File: src/rtl/mem_port_arbiter_if.sv
// Purpose: bundles the cpu imem/dmem ports and the backing-memory port seen by mem_port_arbiter.
// Latency: none, wires only.
// Backpressure: cpu holds its request until the resp pulse; memory stalls by withholding mem_resp.
interface mem_port_arbiter_if;
   // cpu instruction port
   logic [31:0] imem_addr;
   logic [3:0]  imem_rmask;
   logic [31:0] imem_rdata;
   logic        imem_resp;
   // cpu data port
   logic [31:0] dmem_addr;
   logic [3:0]  dmem_rmask;
   logic [3:0]  dmem_wmask;
   logic [31:0] dmem_wdata;
   logic [31:0] dmem_rdata;
   logic        dmem_resp;
   // shared backing memory
   logic [31:0] mem_addr;
   logic        mem_read;
   logic        mem_write;
   logic [3:0]  mem_wmask;
   logic [31:0] mem_wdata;
   logic [31:0] mem_rdata;
   logic        mem_resp;
   logic        mem_timeout;

   // Arbiter view: serves the cpu ports and drives the memory.
   modport slave (
      input  imem_addr, imem_rmask, dmem_addr, dmem_rmask, dmem_wmask, dmem_wdata,
             mem_rdata, mem_resp,
      output imem_rdata, imem_resp, dmem_rdata, dmem_resp,
             mem_addr, mem_read, mem_write, mem_wmask, mem_wdata, mem_timeout
   );

   // Environment view: cpu plus memory.
   modport master (
      output imem_addr, imem_rmask, dmem_addr, dmem_rmask, dmem_wmask, dmem_wdata,
             mem_rdata, mem_resp,
      input  imem_rdata, imem_resp, dmem_rdata, dmem_resp,
             mem_addr, mem_read, mem_write, mem_wmask, mem_wdata, mem_timeout
   );
endinterface

File: src/rtl/mem_port_arbiter.sv
// Purpose: serves cpu imem/dmem from one single-ported memory; MEM_ARB_RR_EN selects round-robin instead of fixed dmem priority.
// Latency: resp pulse 2+k cycles after the request is seen in IDLE (k = memory wait cycles); back-to-back grants 3 cycles apart.
// Backpressure: cpu holds its request until resp; memory stalls via mem_resp; sticky mem_timeout after TIMEOUT_CYCLES wait cycles.
module mem_port_arbiter #(
   parameter int unsigned TIMEOUT_CYCLES = 1024,
   parameter int unsigned CNT_W          = 11
) (
   input logic               clk,
   input logic               rst,
   mem_port_arbiter_if.slave bus
);
   typedef enum logic [1:0] {IDLE = 2'd0, BUSY = 2'd1, DONE = 2'd2} state_t;

   localparam logic [CNT_W-1:0] TIMEOUT_LIM = CNT_W'(TIMEOUT_CYCLES);

   state_t           state;
   state_t           state_nxt;
   logic             imem_req;
   logic             dmem_req;
   logic             any_req;
   logic             pick_dmem;
   logic             grant;
   logic             lat_dmem;
   logic             lat_write;
   logic [31:0]      lat_addr;
   logic [3:0]       lat_wmask;
   logic [31:0]      lat_wdata;
   logic [31:0]      lat_rdata;
   logic [CNT_W-1:0] wait_cnt;
   logic             timeout_flag;

   // A store is pending whenever any write byte is enabled, and it wins over a read mask.
   assign imem_req = |bus.imem_rmask;
   assign dmem_req = (|bus.dmem_rmask) | (|bus.dmem_wmask);
   assign any_req  = imem_req | dmem_req;
   assign grant    = (state == IDLE) && any_req;

`ifdef MEM_ARB_RR_EN
   logic last_dmem;

   // On a tie the port that did not win last time is granted.
   always_comb begin
      pick_dmem = dmem_req;
      if (dmem_req && imem_req) begin
         pick_dmem = ~last_dmem;
      end
   end

   // Remember the winner of the most recent grant (reset favours dmem next).
   always_ff @(posedge clk) begin
      if (rst) begin
         last_dmem <= 1'b0;
      end else if (grant) begin
         last_dmem <= pick_dmem;
      end
   end
`else
   // Fixed priority: dmem belongs to the older instruction in the pipeline.
   assign pick_dmem = dmem_req;
`endif

   // State register.
   always_ff @(posedge clk) begin
      if (rst) begin
         state <= IDLE;
      end else begin
         state <= state_nxt;
      end
   end

   // Next state: only IDLE looks at requests, only BUSY looks at mem_resp.
   always_comb begin
      state_nxt = state;
      unique case (state)
         IDLE:    if (any_req) state_nxt = BUSY;
         BUSY:    if (bus.mem_resp) state_nxt = DONE;
         DONE:    state_nxt = IDLE;
         default: state_nxt = IDLE;
      endcase
   end

   // Latch the granted request and later the memory's read data, so cpu input churn cannot disturb it.
   always_ff @(posedge clk) begin
      if (rst) begin
         lat_dmem  <= 1'b0;
         lat_write <= 1'b0;
         lat_addr  <= '0;
         lat_wmask <= '0;
         lat_wdata <= '0;
         lat_rdata <= '0;
      end else begin
         if (grant) begin
            lat_dmem <= pick_dmem;
            if (pick_dmem) begin
               lat_addr  <= bus.dmem_addr;
               lat_write <= |bus.dmem_wmask;
               lat_wmask <= bus.dmem_wmask;
               lat_wdata <= (|bus.dmem_wmask) ? bus.dmem_wdata : '0;
            end else begin
               lat_addr  <= bus.imem_addr;
               lat_write <= 1'b0;
               lat_wmask <= '0;
               lat_wdata <= '0;
            end
         end
         if ((state == BUSY) && bus.mem_resp) begin
            lat_rdata <= lat_write ? '0 : bus.mem_rdata;
         end
      end
   end

   // Count BUSY cycles without an answer; the timeout flag is sticky until reset.
   always_ff @(posedge clk) begin
      if (rst) begin
         wait_cnt     <= '0;
         timeout_flag <= 1'b0;
      end else if (grant) begin
         wait_cnt <= '0;
      end else if ((state == BUSY) && !bus.mem_resp && (wait_cnt != TIMEOUT_LIM)) begin
         wait_cnt <= wait_cnt + CNT_W'(1);
         if ((wait_cnt + CNT_W'(1)) == TIMEOUT_LIM) begin
            timeout_flag <= 1'b1;
         end
      end
   end

   // Memory strobes only in BUSY; a single resp pulse on the granted port in DONE.
   always_comb begin
      bus.mem_read    = 1'b0;
      bus.mem_write   = 1'b0;
      bus.mem_addr    = '0;
      bus.mem_wmask   = '0;
      bus.mem_wdata   = '0;
      bus.imem_resp   = 1'b0;
      bus.imem_rdata  = '0;
      bus.dmem_resp   = 1'b0;
      bus.dmem_rdata  = '0;
      bus.mem_timeout = timeout_flag;
      if (state == BUSY) begin
         bus.mem_read  = ~lat_write;
         bus.mem_write = lat_write;
         bus.mem_addr  = lat_addr & 32'hFFFF_FFFC;
         bus.mem_wmask = lat_wmask;
         bus.mem_wdata = lat_wdata;
      end
      if (state == DONE) begin
         if (lat_dmem) begin
            bus.dmem_resp  = 1'b1;
            bus.dmem_rdata = lat_rdata;
         end else begin
            bus.imem_resp  = 1'b1;
            bus.imem_rdata = lat_rdata;
         end
      end
   end
endmodule
File: src/flat_wrapper.sv
// flat-port wrapper written by rule: the top's interface ports become plain ports
module mem_port_arbiter_flat 
#(
   parameter int unsigned TIMEOUT_CYCLES = 1024,
   parameter int unsigned CNT_W          = 11
)
  (clk, rst, bus_imem_addr, bus_imem_rmask, bus_dmem_addr, bus_dmem_rmask, bus_dmem_wmask, bus_dmem_wdata, bus_mem_rdata, bus_mem_resp, bus_imem_rdata, bus_imem_resp, bus_dmem_rdata, bus_dmem_resp, bus_mem_addr, bus_mem_read, bus_mem_write, bus_mem_wmask, bus_mem_wdata, bus_mem_timeout);
  mem_port_arbiter_if bus_i ();
  input logic clk;
  input logic rst;
  input wire logic [$bits(bus_i.imem_addr)-1:0] bus_imem_addr;
  input wire logic [$bits(bus_i.imem_rmask)-1:0] bus_imem_rmask;
  input wire logic [$bits(bus_i.dmem_addr)-1:0] bus_dmem_addr;
  input wire logic [$bits(bus_i.dmem_rmask)-1:0] bus_dmem_rmask;
  input wire logic [$bits(bus_i.dmem_wmask)-1:0] bus_dmem_wmask;
  input wire logic [$bits(bus_i.dmem_wdata)-1:0] bus_dmem_wdata;
  input wire logic [$bits(bus_i.mem_rdata)-1:0] bus_mem_rdata;
  input wire logic [$bits(bus_i.mem_resp)-1:0] bus_mem_resp;
  output wire logic [$bits(bus_i.imem_rdata)-1:0] bus_imem_rdata;
  output wire logic [$bits(bus_i.imem_resp)-1:0] bus_imem_resp;
  output wire logic [$bits(bus_i.dmem_rdata)-1:0] bus_dmem_rdata;
  output wire logic [$bits(bus_i.dmem_resp)-1:0] bus_dmem_resp;
  output wire logic [$bits(bus_i.mem_addr)-1:0] bus_mem_addr;
  output wire logic [$bits(bus_i.mem_read)-1:0] bus_mem_read;
  output wire logic [$bits(bus_i.mem_write)-1:0] bus_mem_write;
  output wire logic [$bits(bus_i.mem_wmask)-1:0] bus_mem_wmask;
  output wire logic [$bits(bus_i.mem_wdata)-1:0] bus_mem_wdata;
  output wire logic [$bits(bus_i.mem_timeout)-1:0] bus_mem_timeout;
  assign bus_i.imem_addr = bus_imem_addr;
  assign bus_i.imem_rmask = bus_imem_rmask;
  assign bus_i.dmem_addr = bus_dmem_addr;
  assign bus_i.dmem_rmask = bus_dmem_rmask;
  assign bus_i.dmem_wmask = bus_dmem_wmask;
  assign bus_i.dmem_wdata = bus_dmem_wdata;
  assign bus_i.mem_rdata = bus_mem_rdata;
  assign bus_i.mem_resp = bus_mem_resp;
  assign bus_imem_rdata = bus_i.imem_rdata;
  assign bus_imem_resp = bus_i.imem_resp;
  assign bus_dmem_rdata = bus_i.dmem_rdata;
  assign bus_dmem_resp = bus_i.dmem_resp;
  assign bus_mem_addr = bus_i.mem_addr;
  assign bus_mem_read = bus_i.mem_read;
  assign bus_mem_write = bus_i.mem_write;
  assign bus_mem_wmask = bus_i.mem_wmask;
  assign bus_mem_wdata = bus_i.mem_wdata;
  assign bus_mem_timeout = bus_i.mem_timeout;
  mem_port_arbiter #(.TIMEOUT_CYCLES(TIMEOUT_CYCLES), .CNT_W(CNT_W)) u_core (.clk(clk), .rst(rst), .bus(bus_i));
endmodule
File: config.mk
export PLATFORM = ihp-sg13g2
export DESIGN_NAME = mem_port_arbiter_flat
export DESIGN_NICKNAME = d
export VERILOG_FILES = /design/src/rtl/mem_port_arbiter_if.sv /design/src/rtl/mem_port_arbiter.sv /design/src/flat_wrapper.sv
export SDC_FILE = /design/constraint.sdc
export NUM_CORES = 1
export LEC_CHECK = 0
export BUFFER_PORTS_ARGS = -buffer_cell sg13g2_buf_4
export CAP_MARGIN = 40
export CORE_MARGIN = 25
export CORE_UTILIZATION = 46
export CTS_CLUSTER_DIAMETER = 50
export DETAILED_ROUTE_END_ITERATION = 10
export GPL_ROUTABILITY_DRIVEN = 0
export GPL_TIMING_DRIVEN = 1
export HOLD_SLACK_MARGIN = 0.1
export PLACE_DENSITY = 0.79
export SLEW_MARGIN = 15
export SYNTH_ARGS = -nofsm -noshare
export SYNTH_HDL_FRONTEND = slang
export SYNTH_SLANG_ARGS = --single-unit
File: constraint.sdc
create_clock -name clk -period 1.05 [get_ports clk]
set_input_delay 0.105 -clock clk [delete_from_list [all_inputs] [get_ports clk]]
set_output_delay 0.105 -clock clk [all_outputs]
set_load 0.1 [all_outputs]
==> impl_metrics.sql, run 1 <==
INSERT INTO impl_metrics (metric_group, metric, value, unit) VALUES
('outcome', 'status', 'did not finish', ''),
('outcome', 'flow.stopped_at', '4_1_cts', ''),
('outcome', 'firstError', '[ERROR DPL-0033] detailed placement checks failed during check placement.', ''),
('clock_network', 'clock-sinks', '114', ''),
('synth', 'avgSynthCellArea', '15.50', 'um2'),
('placement', 'dp_hpwl', '27560', 'um'),
('synth', 'postSynthRegisterBits', '114', ''),
('placement', 'dp_worst_setup_slack', '-0.2630', 'ns'),
('clock_network', 'cts_buffers', '49', ''),
('synth', 'mapped_area', '11610', 'um2'),
('synth', 'yosys_most_used_dff', 'sg13g2_dfrbpq_1', ''),
('floorplan', 'fp-row-count', '41', ''),
('clock_network', 'postCtsResizedCells', '283', ''),
('synth', 'synth.yosys.seq_area_share', '48.09', '%'),
('synth', 'synthesis.yosys.warnings', '1', ''),
('synth', 'synth_cells', '749', ''),
('floorplan', 'effective_utilization_at_floorplan', '47.30', '%'),
('floorplan', 'chipWidth', '208.9', 'um'),
('clock_network', 'post-cts-setup-buffer-count', '47', ''),
('placement', 'placement.io_buffers', '273', ''),
('clock_network', 'cts.root.buffer_cell', 'sg13g2_buf_8', ''),
('synth', 'synth_cell_type_count', '35', ''),
('floorplan', 'floorplan.io_pins', '280', ''),
('clock_network', 'cts-hold-fix-buffers', '130', ''),
('clock_network', 'cts.path.max_buffers', '3', ''),
('floorplan', 'die_height', '208.9', 'um'),
('clock_network', 'ctsHtreeMaxLevel', '5', '');
==> cell usage after synthesis, types with 3 or more instances <==
library cell	number	area (um2)
sg13g2_buf_8	3	70.76
sg13g2_buf_16	3	136.1
sg13g2_nand3_1	40	362.9
sg13g2_nand2_1	99	718.5
sg13g2_nor2_1	9	65.32
sg13g2_buf_2	17	154.2
sg13g2_inv_1	35	190.5
sg13g2_xor2_1	5	72.58
sg13g2_o21ai_1	71	644.1
sg13g2_nand4_1	3	32.66
sg13g2_nor2b_1	5	45.36
sg13g2_mux2_1	30	544.3
sg13g2_buf_1	48	348.4
sg13g2_nor4_1	3	32.66
sg13g2_and2_1	134	1216
sg13g2_or3_1	4	50.80
sg13g2_nand3b_1	32	406.4
sg13g2_a21oi_1	72	653.2
sg13g2_and3_1	3	38.10
sg13g2_dfrbpq_1	114	5585
==> metrics by stage <==
stage / TNS (ns) / cells / instance area, um2
detailed placement: -19.76 / 1198 / 17280
floorplan: -2.424 / 863 / 12670
global placement: -17.45 / 1198 / 17280
==> logic make-up after synthesis <==
group           Yosys count  share of synthesized area [%]
simple gates            343                          26.86
compound gates          147                          11.61
flops                   114                          48.09
buf+inv                 107                          7.875
mux                      30                          4.688
xor+xnor                  6                         0.7500
other cells               2                         0.1250
==> run 2: changes to the inputs <==
--- a/config.mk
+++ b/config.mk
@@ -8,13 +8,11 @@
 export BUFFER_PORTS_ARGS = -buffer_cell sg13g2_buf_4
 export CAP_MARGIN = 40
 export CORE_MARGIN = 25
-export CORE_UTILIZATION = 46
-export CTS_CLUSTER_DIAMETER = 50
+export CORE_UTILIZATION = 40
 export DETAILED_ROUTE_END_ITERATION = 10
 export GPL_ROUTABILITY_DRIVEN = 0
 export GPL_TIMING_DRIVEN = 1
-export HOLD_SLACK_MARGIN = 0.1
-export PLACE_DENSITY = 0.79
+export PLACE_DENSITY_LB_ADDON = 0.15
 export SLEW_MARGIN = 15
 export SYNTH_ARGS = -nofsm -noshare
 export SYNTH_HDL_FRONTEND = slang
==> constraint.sdc (replaced) <==
create_clock -name clk -period 1.4 [get_ports clk]
set_input_delay 0.14 -clock clk [delete_from_list [all_inputs] [get_ports clk]]
set_output_delay 0.14 -clock clk [all_outputs]
set_load 0.1 [all_outputs]
==> impl_metrics.sql, run 2 <==
INSERT INTO impl_metrics (metric_group, metric, value, unit) VALUES
('hold_path', 'min_from', 'bus_mem_resp', ''),
('power_and_ir_drop', 'power.density_cell_area', '513.4', 'nW/um2'),
('layout', 'final_cells', '1315', ''),
('critical_path', 'cp_common_cell', 'sg13g2_buf_8', ''),
('synth', 'yosys_most_used_dff', 'sg13g2_dfrbpq_1', ''),
('floorplan', 'die_area', '48570', 'um2'),
('synth', 'synthesis.yosys.warnings', '1', ''),
('placement', 'numPlacedInstances', '1173', ''),
('timing', 'worst_clock_skew_on_the_final_layout', '0.007201', 'ns'),
('clock_network', 'clkLatencyLatePin', '0.37', 'ns'),
('power_and_ir_drop', 'p_leak', '707.8', 'nW'),
('critical_path', 'critical_path_class', 'register to primary output', ''),
('hold_path', 'min_delay_endpoint', 'u_core.state[0]$_SDFFE_PP0P_', ''),
('power_and_ir_drop', 'switchingPower', '2.233', 'mW'),
('timing', 'finalHoldViolCount', '0', ''),
('critical_path', 'cp-end-kind', 'primary output', ''),
('route', 'routed_wire_length', '38430', 'um'),
('placement', 'placed_instance_area', '16690', 'um2'),
('outcome', 'violations_in_the_final_reports', 'fanout limit, setup timing', ''),
('critical_path', 'critical_path.top_delay_family', 'buffers and inverters', ''),
('synth', 'postSynthRegisterBits', '114', ''),
('layout', 'fin_area', '21540', 'um2'),
('timing', 'final-max-slew-violation-count', '0', ''),
('layout', 'largestRegisters', 'u_core.lat_rdata (32), u_core.lat_wdata (32), u_core.lat_addr (30)', ''),
('power_and_ir_drop', 'vdd_ir_drop_max', '9599', 'uV'),
('layout', 'most-common-layout-cells', 'sg13g2_buf_8 (175), sg13g2_buf_4 (147), sg13g2_tiehi (114)', ''),
('clock_network', 'ctsHtreeMaxLevel', '5', ''),
('power_and_ir_drop', 'combPwrFrac', '14.2', '%'),
('grt', 'vias_in_the_first_global_route', '7203', ''),
('clock_network', 'clk_pin_slew_worst_paths', '0.02', 'ns'),
('critical_path', 'worst_path_largest_cell_delay', '0.20', 'ns'),
('synth', 'yosys.cell_count.top_type', 'sg13g2_and2_1', ''),
('synth', 'avgSynthCellArea', '15.50', 'um2'),
('timing', 'min_clock_period_post_route', '1.402', 'ns'),
('timing', 'layout_setup_ws', '-0.001734', 'ns'),
('floorplan', 'placeableCoreArea', '28260', 'um2'),
('clock_network', 'clock-sinks', '114', ''),
('timing', 'maxSlewHeadroom', '87.67', '%'),
('timing', 'worst_slew_pin_slew', '0.3092', 'ns'),
('layout', 'final_layout_size_suffix_gt1_share', '32.93', '%'),
('synth', 'synth_cell_type_count', '35', ''),
('critical_path', 'crit_slowest_cell', 'sg13g2_dfrbpq_2', ''),
('floorplan', 'floorplan.io_pins', '280', ''),
('critical_path', 'worst-path-max-fanout', '7', ''),
('run', 'max_cap_viol_count', '0', ''),
('layout', 'area_growth', '85.52', '%'),
('hold_path', 'hp-class', 'input port to register', ''),
('layout', 'design.final.nets', '1446', ''),
('route', 'detailed_routing_wirelength_on_metal2', '20690', 'um'),
('route', 'antenna_violating_nets_post_route', '0', ''),
('timing', 'fin_hold_ws', '0.02065', 'ns'),
('timing', 'final_min_period_over_clock_period', '100.1', '%'),
('critical_path', 'cp.required', '1.26', 'ns'),
('route', 'detail_route.iter0.violations', '362', ''),
('floorplan', 'fp-row-count', '44', ''),
('clock_network', 'cts.path.max_buffers', '3', ''),
('timing', 'achievable_frequency', '713.4', 'MHz'),
('synth', 'netlist_top_cells_area', 'sg13g2_dfrbpq_1 (48%), sg13g2_and2_1 (10%), sg13g2_nand2_1 (6.2%), sg13g2_a21oi_1 (5.6%), sg13g2_o21ai_1 (5.5%)', ''),
('floorplan', 'tap_cells', '0', ''),
('clock_network', 'tritoncts_clock_tree', 'done', ''),
('critical_path', 'critical_path_startpoint_category', 'register', ''),
('route', 'detail_route.vias_per_cell', '5.297', ''),
('critical_path', 'setup.worst_path.start', 'u_core.state[0]$_SDFFE_PP0P_', ''),
('power_and_ir_drop', 'p_sw_share', '20.19', '%'),
('critical_path', 'path_cells', 'buf_2, nor2b_2, nor2b_2, buf_8, buf_8, and2_1, buf_8', ''),
('layout', 'antenna_cells_inserted', '0', ''),
('route', 'routed-wl-metal4', '705', 'um'),
('critical_path', 'worst_r2r_endpoint', 'u_core.lat_rdata[15]$_SDFFE_PP0P_', ''),
('grt', 'grt_antenna_before_repair', '0', ''),
('timing', 'fanout_violations', '1', ''),
('timing', 'unrepaired_setup_endpoints_after_global_routing', 'yes', ''),
('placement', 'dp_hpwl', '26500', 'um'),
('timing', 'setup_violations', '2', ''),
('power_and_ir_drop', 'internal_power', '8.826', 'mW'),
('floorplan', 'effective_utilization_at_floorplan', '41.09', '%'),
('route', 'dr_wl_metal3', '17040', 'um'),
('critical_path', 'worst_r2r_path_depth', '8', ''),
('grt', 'maximum_number_of_pins_on_one_net_before_global_route_repair', '17', ''),
('grt', 'aggregate_global_route_resource_usage', '9.923', '%'),
('route', 'detailedRoute.firstPassIterationCount', '4', ''),
('layout', 'mostFrequentLayoutCell', 'sg13g2_buf_8', ''),
('synth', 'synth.top_cell.area_share', '48.09', '%'),
('clock_network', 'cts.root.buffer_cell', 'sg13g2_buf_8', ''),
('route', 'route.detailed.drc', '0', ''),
('outcome', 'status', 'finished, violations left', ''),
('synth', 'synth.yosys.seq_area_share', '48.09', '%'),
('synth', 'yosysTopAreaCell', 'sg13g2_dfrbpq_1', ''),
('critical_path', 'critPathArrivalTime', '1.26', 'ns'),
('grt', 'wire_length_of_the_first_global_routing_pass', '53730', 'um'),
('route', 'detailroute.via_count', '6965', ''),
('clock_network', 'cts_buffers', '49', ''),
('floorplan', 'chipWidth', '220.4', 'um'),
('synth', 'synth_common_cells', 'sg13g2_and2_1 (134), sg13g2_dfrbpq_1 (114), sg13g2_nand2_1 (99)', ''),
('critical_path', 'path_buf_inv', '4', ''),
('floorplan', 'die_height', '220.4', 'um'),
('placement', 'placement.io_buffers', '273', ''),
('power_and_ir_drop', 'seq_power_share', '42.6', '%'),
('critical_path', 'reg2reg_setup_slack', '0.06', 'ns'),
('synth', 'synth_cells', '749', ''),
('critical_path', 'regToRegStartpoint', 'u_core.state[0]$_SDFFE_PP0P_', ''),
('grt', 'grt_overflow', '0', ''),
('route', 'drt-wirelength-per-cell', '29.22', 'um'),
('synth', 'mapped_area', '11610', 'um2'),
('critical_path', 'crit_cells', '7', ''),
('hold_path', 'hold_crit_depth', '4', ''),
('power_and_ir_drop', 'clock_power_share', '43.1', '%');
run 2: how the worst max path moves through the flow:
stage | to
finish | bus_imem_rdata[11]
global route | bus_imem_rdata[22]
CTS | bus_dmem_rdata[15]
detailed placement | u_core.lat_addr[27]$_SDFFE_PP0P_
global placement | bus_imem_rdata[30]
floorplan | bus_mem_wdata[11]
run 2: what timing repair did:
item                                   in CTS  in global routing
gates resized for setup                   145                104
hold buffers                               68                  0
setup buffers                               4                  7
endpoints found under the hold margin      68                  0
setup endpoints to repair                 130                126
pin swaps                                   3                 15
run 2: final cells by class:
type / instances / area (um2)
Tie cell: 116 / 841.9
Timing Repair Buffer: 461 / 8134
Multi-Input combinational cell: 526 / 5207
Sequential cell: 114 / 5588
Clock buffer: 49 / 1504
Inverter: 35 / 190.5
Fill cell: 1113 / 6719
Clock inverter: 14 / 76.20
run 2: tightest hold or removal path, delay by kind of cell:
kind | cells | cell delay [ns]
AND/OR/NAND/NOR | 2 | 0.08
buffers and inverters | 1 | 0.08
AO/OA/AOI/OAI | 1 | 0.04
run 2: kinds of logic (layout without fill, tap and decap cells):
family	after synthesis	count (layout)	synth area share (%)
buf+inv	107	559	7.875
mux	30	30	4.688
flops	114	114	48.09
other cells	2	116	0.1250
xor+xnor	6	6	0.7500
simple gates	343	343	26.86
compound gates	147	147	11.61
run 2: metrics by stage:
step	power, mW	TNS (ns)	setup WS, ns	util [%]
floorplan	5.471	0	0.1362	-
detailed placement	5.950	0	0.08802	59.05
global route	11.39	-4.202	-0.08500	76.23
finish	11.06	-0.003360	-0.001734	76.23
CTS	10.92	-0.1330	-0.01614	72.78
global placement	5.933	0	0.1014	59.05
run 2: layer usage:
metal | vias up | global-route usage (%) | part of all wire (%)
Metal5 | - | 0 | 0
Metal4 | 2 | 0.08193 | 1.8
Metal2 | 3255 | 24.72 | 54
Metal1 | 3575 | - | -
Metal3 | 133 | 15.83 | 44
run 2: power by group through the flow:
stage / Sequential (mW) / Combinational, mW / Clock [mW]
detailed placement: 4.74 / 1.21 / 0
global placement: 4.74 / 1.20 / 0
CTS: 4.71 / 1.42 / 4.78
finish: 4.71 / 1.57 / 4.77
global route: 4.73 / 1.67 / 5.00
floorplan: 4.71 / 0.759 / 0
Power figures use the tool's default switching activity.
==> run 3: changes to the inputs <==
--- a/config.mk
+++ b/config.mk
@@ -5,14 +5,16 @@
 export SDC_FILE = /design/constraint.sdc
 export NUM_CORES = 1
 export LEC_CHECK = 0
-export BUFFER_PORTS_ARGS = -buffer_cell sg13g2_buf_4
 export CAP_MARGIN = 40
 export CORE_MARGIN = 25
 export CORE_UTILIZATION = 40
 export DETAILED_ROUTE_END_ITERATION = 10
+export DONT_BUFFER_PORTS = 1
 export GPL_ROUTABILITY_DRIVEN = 0
 export GPL_TIMING_DRIVEN = 1
 export PLACE_DENSITY_LB_ADDON = 0.15
+export RECOVER_POWER = 50
+export SETUP_SLACK_MARGIN = 0.2
 export SLEW_MARGIN = 15
 export SYNTH_ARGS = -nofsm -noshare
 export SYNTH_HDL_FRONTEND = slang
==> impl_metrics.sql, run 3 (synthesis results as in run 2) <==
INSERT INTO impl_metrics (metric_group, metric, value, unit) VALUES
('outcome', 'violations_in_the_final_reports', 'fanout limit, setup timing', ''),
('clock_network', 'tritoncts_clock_tree', 'done', ''),
('layout', 'fillerInstances', '1014', ''),
('critical_path', 'cp-end-kind', 'primary output', ''),
('critical_path', 'worst_r2r_path_depth', '8', ''),
('power_and_ir_drop', 'p_leak', '743.1', 'nW'),
('route', 'detail_route.iter0.violations', '452', ''),
('critical_path', 'regToRegStartpoint', 'u_core.state[0]$_SDFFE_PP0P_', ''),
('route', 'detailedRoute.firstPassIterationCount', '4', ''),
('timing', 'worst_slew_pin_slew', '0.4618', 'ns'),
('layout', 'multi_input_area', '5187', 'um2'),
('critical_path', 'critical_path_class', 'register to primary output', ''),
('critical_path', 'reg2reg_setup_slack', '0.01', 'ns'),
('critical_path', 'setup.worst_path.start', 'u_core.state[0]$_SDFFE_PP0P_', ''),
('timing', 'tns', '-0.1477', 'ns'),
('layout', 'register_area', '5588', 'um2'),
('floorplan', 'tap_cells', '0', ''),
('floorplan', 'effective_utilization_at_floorplan', '41.09', '%'),
('power_and_ir_drop', 'total_power', '11.12', 'mW'),
('grt', 'vias_in_the_first_global_route', '6639', ''),
('grt', 'wire_length_of_the_first_global_routing_pass', '52020', 'um'),
('clock_network', 'clock-sinks', '114', ''),
('critical_path', 'worst-path-max-fanout', '5', ''),
('floorplan', 'die_area', '48570', 'um2'),
('clock_network', 'cts.path.max_buffers', '3', ''),
('grt', 'grt-busiest-layer', 'Metal2', ''),
('layout', 'final_layout_size_suffix_gt1_share', '24.59', '%'),
('floorplan', 'die_height', '220.4', 'um'),
('hold_path', 'min_delay_endpoint', 'u_core.lat_addr[3]$_SDFFE_PP0P_', ''),
('hold_path', 'hp-class', 'input port to register', ''),
('route', 'antenna_violating_nets_post_route', '0', ''),
('clock_network', 'cts.root.buffer_cell', 'sg13g2_buf_8', ''),
('grt', 'global_route.usage.metal2', '24.82', '%'),
('placement', 'numPlacedInstances', '1016', ''),
('route', 'drt-wirelength-per-cell', '31.72', 'um'),
('route', 'routed_wire_length', '39080', 'um'),
('layout', 'antenna_cells_inserted', '0', ''),
('timing', 'worst_clock_skew_on_the_final_layout', '0.005684', 'ns'),
('hold_path', 'min_from', 'bus_imem_addr[3]', ''),
('floorplan', 'chipWidth', '220.4', 'um'),
('power_and_ir_drop', 'power.density_cell_area', '516.2', 'nW/um2'),
('layout', 'largestRegisters', 'u_core.lat_rdata (32), u_core.lat_wdata (32), u_core.lat_addr (30)', ''),
('grt', 'grt_overflow', '0', ''),
('grt', 'grt.metal4_usage', '0.06372', '%'),
('critical_path', 'critPathArrivalTime', '1.28', 'ns'),
('timing', 'finalHoldViolCount', '0', ''),
('critical_path', 'cp.required', '1.26', 'ns'),
('grt', 'aggregate_global_route_resource_usage', '9.626', '%'),
('clock_network', 'clkLatencyLatePin', '0.36', 'ns'),
('critical_path', 'critical_path_startpoint_category', 'register', ''),
('route', 'route.detailed.drc', '0', ''),
('placement', 'placed_instance_area', '16040', 'um2'),
('clock_network', 'clk_pin_slew_worst_paths', '0.02', 'ns'),
('layout', 'final_cells', '1232', ''),
('timing', 'fanout_violations', '2', ''),
('timing', 'min_clock_period_post_route', '1.421', 'ns'),
('floorplan', 'floorplan.io_pins', '280', ''),
('grt', 'grt_antenna_before_repair', '0', ''),
('outcome', 'status', 'finished, violations left', ''),
('timing', 'final_min_period_over_clock_period', '101.5', '%'),
('critical_path', 'worst_r2r_endpoint', 'u_core.lat_addr[24]$_SDFFE_PP0P_', ''),
('timing', 'achievable_frequency', '703.9', 'MHz'),
('clock_network', 'cts_buffers', '49', ''),
('run', 'max_cap_viol_count', '0', ''),
('hold_path', 'hold_crit_depth', '3', ''),
('route', 'detailroute.via_count', '6915', ''),
('timing', 'maxSlewHeadroom', '81.58', '%'),
('timing', 'final-max-slew-violation-count', '0', ''),
('placement', 'dp_hpwl', '26910', 'um'),
('layout', 'most-common-layout-cells', 'sg13g2_buf_8 (157), sg13g2_dlygate4sd3_1 (117), sg13g2_tiehi (114)', ''),
('layout', 'mostFrequentLayoutCell', 'sg13g2_buf_8', ''),
('layout', 'fin_area', '21540', 'um2'),
('power_and_ir_drop', 'vdd_ir_drop_max', '8952', 'uV'),
('layout', 'design.final.nets', '1363', ''),
('clock_network', 'ctsHtreeMaxLevel', '5', ''),
('placement', 'placement.io_buffers', '0', ''),
('floorplan', 'fp-row-count', '44', ''),
('route', 'detail_route.vias_per_cell', '5.613', ''),
('timing', 'layout_setup_ws', '-0.02057', 'ns'),
('grt', 'maximum_number_of_pins_on_one_net_before_global_route_repair', '75', ''),
('timing', 'setup_violations', '21', ''),
('layout', 'area_growth', '85.45', '%'),
('floorplan', 'placeableCoreArea', '28260', 'um2'),
('grt', 'globalRoutemetal3Util', '14.72', '%'),
('timing', 'unrepaired_setup_endpoints_after_global_routing', 'yes', '');
run 3: layout make-up:
class	instances	area share, %
Clock buffer	49	6.985
Clock inverter	14	0.3539
Inverter	35	0.8847
Multi-Input combinational cell	526	24.09
Sequential cell	114	25.95
Tie cell	116	3.909
Timing Repair Buffer	378	37.83
run 3: how the worst max path moves through the flow:
stage | to | slack [ns] | depth (start not counted)
finish | bus_imem_rdata[18] | -0.02 | 8
floorplan | bus_mem_wdata[11] | 0.14 | 6
global placement | u_core.lat_wdata[12]$_SDFFE_PP0P_ | 0.14 | 5
CTS | bus_dmem_rdata[29] | 0.008 | 6
global route | bus_imem_rdata[19] | -0.10 | 8
detailed placement | bus_mem_wdata[25] | 0.04 | 7
run 3: timing repair:
| action | 4_1_cts | 5_1_grt |
|---|---|---|
| setup buffers | 14 | 20 |
| endpoints found under the hold margin | 102 | 69 |
| pin swaps | 21 | 40 |
| setup endpoints to repair | 163 | 219 |
| hold buffers | 70 | 48 |
| resized for setup | 83 | 109 |
run 3: worst max-delay path, stage by stage (launching register included):
cell and delay [ns]:
sg13g2_dfrbpq_2 0.18, sg13g2_buf_2 0.08, sg13g2_nor2b_2 0.05, sg13g2_nor2b_2 0.12, sg13g2_buf_8 0.10, sg13g2_buf_2 0.08, sg13g2_buf_8 0.07, sg13g2_and2_1 0.11
sg13g2_buf_8 0.12
run 3: report_power, final:
part	internal, mW	switching (mW)
registers	4.64	0.0717
clock network	3.41	1.36
logic	0.821	0.815
run 3: routing by layer:
layer / up-vias / routed length (um)
Metal1: 3414 / -
Metal2: 3274 / 20920
Metal3: 227 / 16460
Metal4: 0 / 1686
Metal5: - / 0
run 3: per-stage QoR:
| stage | hold slack [ns] | setup slack [ns] | utilization, % |
|---|---|---|---|
| after floorplan | 0.2355 | 0.1362 | - |
| after global placement | 0.2390 | 0.1449 | 56.73 |
| after detailed placement | 0.2441 | 0.03539 | 56.76 |
| after CTS | -0.1120 | 0.007972 | 69.11 |
| after global routing | -0.01146 | -0.1047 | 76.20 |
| final | 0.002717 | -0.02057 | 76.20 |
==> run 4: changes to the inputs <==
--- a/config.mk
+++ b/config.mk
@@ -12,7 +12,6 @@
 export DONT_BUFFER_PORTS = 1
 export GPL_ROUTABILITY_DRIVEN = 0
 export GPL_TIMING_DRIVEN = 1
-export PLACE_DENSITY_LB_ADDON = 0.15
 export RECOVER_POWER = 50
 export SETUP_SLACK_MARGIN = 0.2
 export SLEW_MARGIN = 15
==> impl_metrics.sql, run 4 (synthesis results as in run 2) <==
INSERT INTO impl_metrics (metric_group, metric, value, unit) VALUES
('clock_network', 'tritoncts_clock_tree', 'done', ''),
('grt', 'wire_length_of_the_first_global_routing_pass', '53140', 'um'),
('floorplan', 'floorplan.io_pins', '280', ''),
('hold_path', 'hp-class', 'input port to register', ''),
('grt', 'grt_antenna_before_repair', '0', ''),
('floorplan', 'fp-row-count', '44', ''),
('layout', 'fillerInstances', '987', ''),
('clock_network', 'cts_buffers', '49', ''),
('critical_path', 'critical_path.endpoint', 'bus_imem_rdata[3]', ''),
('route', 'detail_route.iter0.violations', '420', ''),
('grt', 'aggregate_global_route_resource_usage', '9.885', '%'),
('route', 'route.detailed.drc', '0', ''),
('placement', 'dp_hpwl', '25730', 'um'),
('timing', 'tns', '-1.942', 'ns'),
('floorplan', 'tap_cells', '0', ''),
('critical_path', 'critical_path_class', 'register to primary output', ''),
('timing', 'setup_violations', '90', ''),
('timing', 'worst_clock_skew_on_the_final_layout', '0.007242', 'ns'),
('route', 'detailroute.via_count', '7064', ''),
('grt', 'global_route.usage.metal2', '25.33', '%'),
('clock_network', 'clk_pin_slew_worst_paths', '0.02', 'ns'),
('route', 'routed_wire_length', '41520', 'um'),
('critical_path', 'critPathArrivalTime', '1.32', 'ns'),
('power_and_ir_drop', 'seq_power_share', '41.9', '%'),
('placement', 'dp_worst_setup_slack', '0.08968', 'ns'),
('critical_path', 'regToRegStartpoint', 'u_core.state[1]$_SDFFE_PP0P_', ''),
('run', 'max_cap_viol_count', '0', ''),
('power_and_ir_drop', 'total_power', '11.25', 'mW'),
('layout', 'antenna_cells_inserted', '0', ''),
('floorplan', 'die_area', '48570', 'um2'),
('clock_network', 'clkLatencyLatePin', '0.37', 'ns'),
('critical_path', 'reg2reg_setup_slack', '-0.01', 'ns'),
('outcome', 'status', 'finished, violations left', ''),
('timing', 'unrepaired_setup_endpoints_after_global_routing', 'yes', ''),
('timing', 'final-max-slew-violation-count', '0', ''),
('grt', 'grt_overflow', '0', ''),
('power_and_ir_drop', 'vdd_ir_drop_max', '5968', 'uV'),
('timing', 'layout_setup_ws', '-0.06428', 'ns'),
('layout', 'mostFrequentLayoutCell', 'sg13g2_buf_8', ''),
('clock_network', 'cts.root.buffer_cell', 'sg13g2_buf_8', ''),
('outcome', 'violations_in_the_final_reports', 'hold timing, fanout limit, setup timing', ''),
('grt', 'grt-busiest-layer', 'Metal2', ''),
('route', 'drt-wirelength-per-cell', '33.43', 'um'),
('placement', 'placement.io_buffers', '0', ''),
('grt', 'grt.metal4_usage', '0.3277', '%'),
('layout', 'area_growth', '87.98', '%'),
('timing', 'worst_slew_pin_slew', '0.4521', 'ns'),
('critical_path', 'cp-end-kind', 'primary output', ''),
('clock_network', 'cts.path.max_buffers', '3', ''),
('grt', 'globalRoutemetal3Util', '15.04', '%'),
('power_and_ir_drop', 'switchingPower', '2.327', 'mW'),
('timing', 'fanout_violations', '3', ''),
('floorplan', 'placeableCoreArea', '28260', 'um2'),
('hold_path', 'hold_crit_depth', '3', ''),
('floorplan', 'effective_utilization_at_floorplan', '41.09', '%'),
('power_and_ir_drop', 'p_leak', '730.5', 'nW'),
('critical_path', 'worst-path-max-fanout', '8', ''),
('floorplan', 'die_height', '220.4', 'um'),
('layout', 'final_layout_size_suffix_gt1_share', '28.82', '%'),
('layout', 'final_core_area_utilization', '77.24', '%'),
('grt', 'vias_in_the_first_global_route', '6808', ''),
('timing', 'final_min_period_over_clock_period', '104.6', '%'),
('power_and_ir_drop', 'power.density_cell_area', '515.5', 'nW/um2'),
('power_and_ir_drop', 'combPwrFrac', '15.3', '%'),
('critical_path', 'critical_path_startpoint_category', 'register', ''),
('critical_path', 'worst_r2r_path_depth', '9', ''),
('route', 'detailedRoute.firstPassIterationCount', '4', ''),
('layout', 'design.final.nets', '1373', ''),
('timing', 'fin_hold_ws', '-0.004811', 'ns'),
('timing', 'finalHoldViolCount', '2', ''),
('critical_path', 'cp.required', '1.26', 'ns'),
('power_and_ir_drop', 'clock_power_share', '42.8', '%'),
('power_and_ir_drop', 'internal_power', '8.924', 'mW'),
('layout', 'largestRegisters', 'u_core.lat_rdata (32), u_core.lat_wdata (32), u_core.lat_addr (30)', ''),
('floorplan', 'chipWidth', '220.4', 'um'),
('power_and_ir_drop', 'p_sw_share', '20.68', '%'),
('timing', 'min_clock_period_post_route', '1.464', 'ns'),
('timing', 'maxSlewHeadroom', '81.97', '%'),
('critical_path', 'setup.worst_path.start', 'u_core.state[1]$_SDFFE_PP0P_', ''),
('route', 'detail_route.vias_per_cell', '5.688', ''),
('clock_network', 'clock-sinks', '114', ''),
('grt', 'maximum_number_of_pins_on_one_net_before_global_route_repair', '75', ''),
('clock_network', 'ctsHtreeMaxLevel', '5', ''),
('route', 'antenna_violating_nets_post_route', '0', ''),
('critical_path', 'worst_r2r_endpoint', 'u_core.lat_addr[26]$_SDFFE_PP0P_', ''),
('timing', 'achievable_frequency', '682.9', 'MHz'),
('layout', 'most-common-layout-cells', 'sg13g2_buf_8 (178), sg13g2_dlygate4sd3_1 (115), sg13g2_tiehi (114)', '');
==> run 4: changes by cell type in the layout (fill, tap and decap cells not counted), moves of 8 or more <==
cell / previous run / this run
sg13g2_nand2_2: 2 / 17
sg13g2_a21oi_1: 70 / 46
sg13g2_a21oi_2: 2 / 26
sg13g2_buf_16: 75 / 67
sg13g2_nand2_1: 98 / 83
sg13g2_buf_8: 157 / 178
==> run 4: area by class of cell <==
class | count | area, um2 | area share, %
clock buffer | 49 | 1504 | 6.891
clock inverter | 14 | 76.20 | 0.3491
inverter | 35 | 190.5 | 0.8727
multi-input combinational | 526 | 5385 | 24.67
sequential | 114 | 5588 | 25.60
tie | 116 | 841.9 | 3.857
timing repair buffer | 388 | 8243 | 37.76
==> run 4: timing repair <==
action | in CTS | in global routing
hold endpoints to repair | 102 | 59
setup buffers | 25 | 24
gates resized for setup | 144 | 132
hold buffers | 70 | 46
setup endpoints to repair | 154 | 228
pin swaps | 20 | 87
==> run 4: worst min-delay path by stage <==
stage / startpoint / end / slack (ns)
after floorplan: bus_dmem_wdata[0] / u_core.lat_wdata[0]$_SDFFE_PP0P_ / 0.24
after global placement: bus_dmem_wdata[30] / u_core.lat_wdata[30]$_SDFFE_PP0P_ / 0.24
after detailed placement: bus_dmem_wdata[5] / u_core.lat_wdata[5]$_SDFFE_PP0P_ / 0.24
after CTS: rst / u_core.lat_addr[6]$_SDFFE_PP0P_ / -0.1
after global routing: bus_dmem_addr[22] / u_core.lat_addr[22]$_SDFFE_PP0P_ / -0.01
final: bus_dmem_addr[4] / u_core.lat_addr[4]$_SDFFE_PP0P_ / -0.005
==> run 4: worst max-delay path, stage by stage, from the launching register on <==
cell             delay, ns
sg13g2_dfrbpq_2       0.18
sg13g2_nor2b_2        0.10
sg13g2_nor2b_2        0.21
sg13g2_buf_8          0.14
sg13g2_buf_16         0.08
sg13g2_and2_1         0.12
sg13g2_buf_8          0.12
==> run 4: power by group through the flow <==
stage	clock network (mW)	registers, mW	logic, mW
floorplan	0	4.71	0.760
finish	4.81	4.72	1.72
CTS	4.80	4.71	1.38
global placement	0	4.73	1.03
global route	5.02	4.73	1.81
detailed placement	0	4.74	1.04
==> run 4: routing by layer <==
| layer | part of all wire (%) | wire (um) | vias to the layer above |
|---|---|---|---|
| Metal5 | 0 | 0 | - |
| Metal4 | 4.5 | 1877 | 0 |
| Metal3 | 41 | 17040 | 282 |
| Metal2 | 54 | 22610 | 3356 |
| Metal1 | - | - | 3426 |
==> run 4: per-stage QoR <==
step	area [um2]	cells	hold slack, ns
after floorplan	12490	863	0.2355
after global placement	15890	1014	0.2379
after detailed placement	15890	1014	0.2404
after CTS	19860	1172	-0.09618
after global routing	21830	1242	-0.01397
final	21830	1242	-0.004811
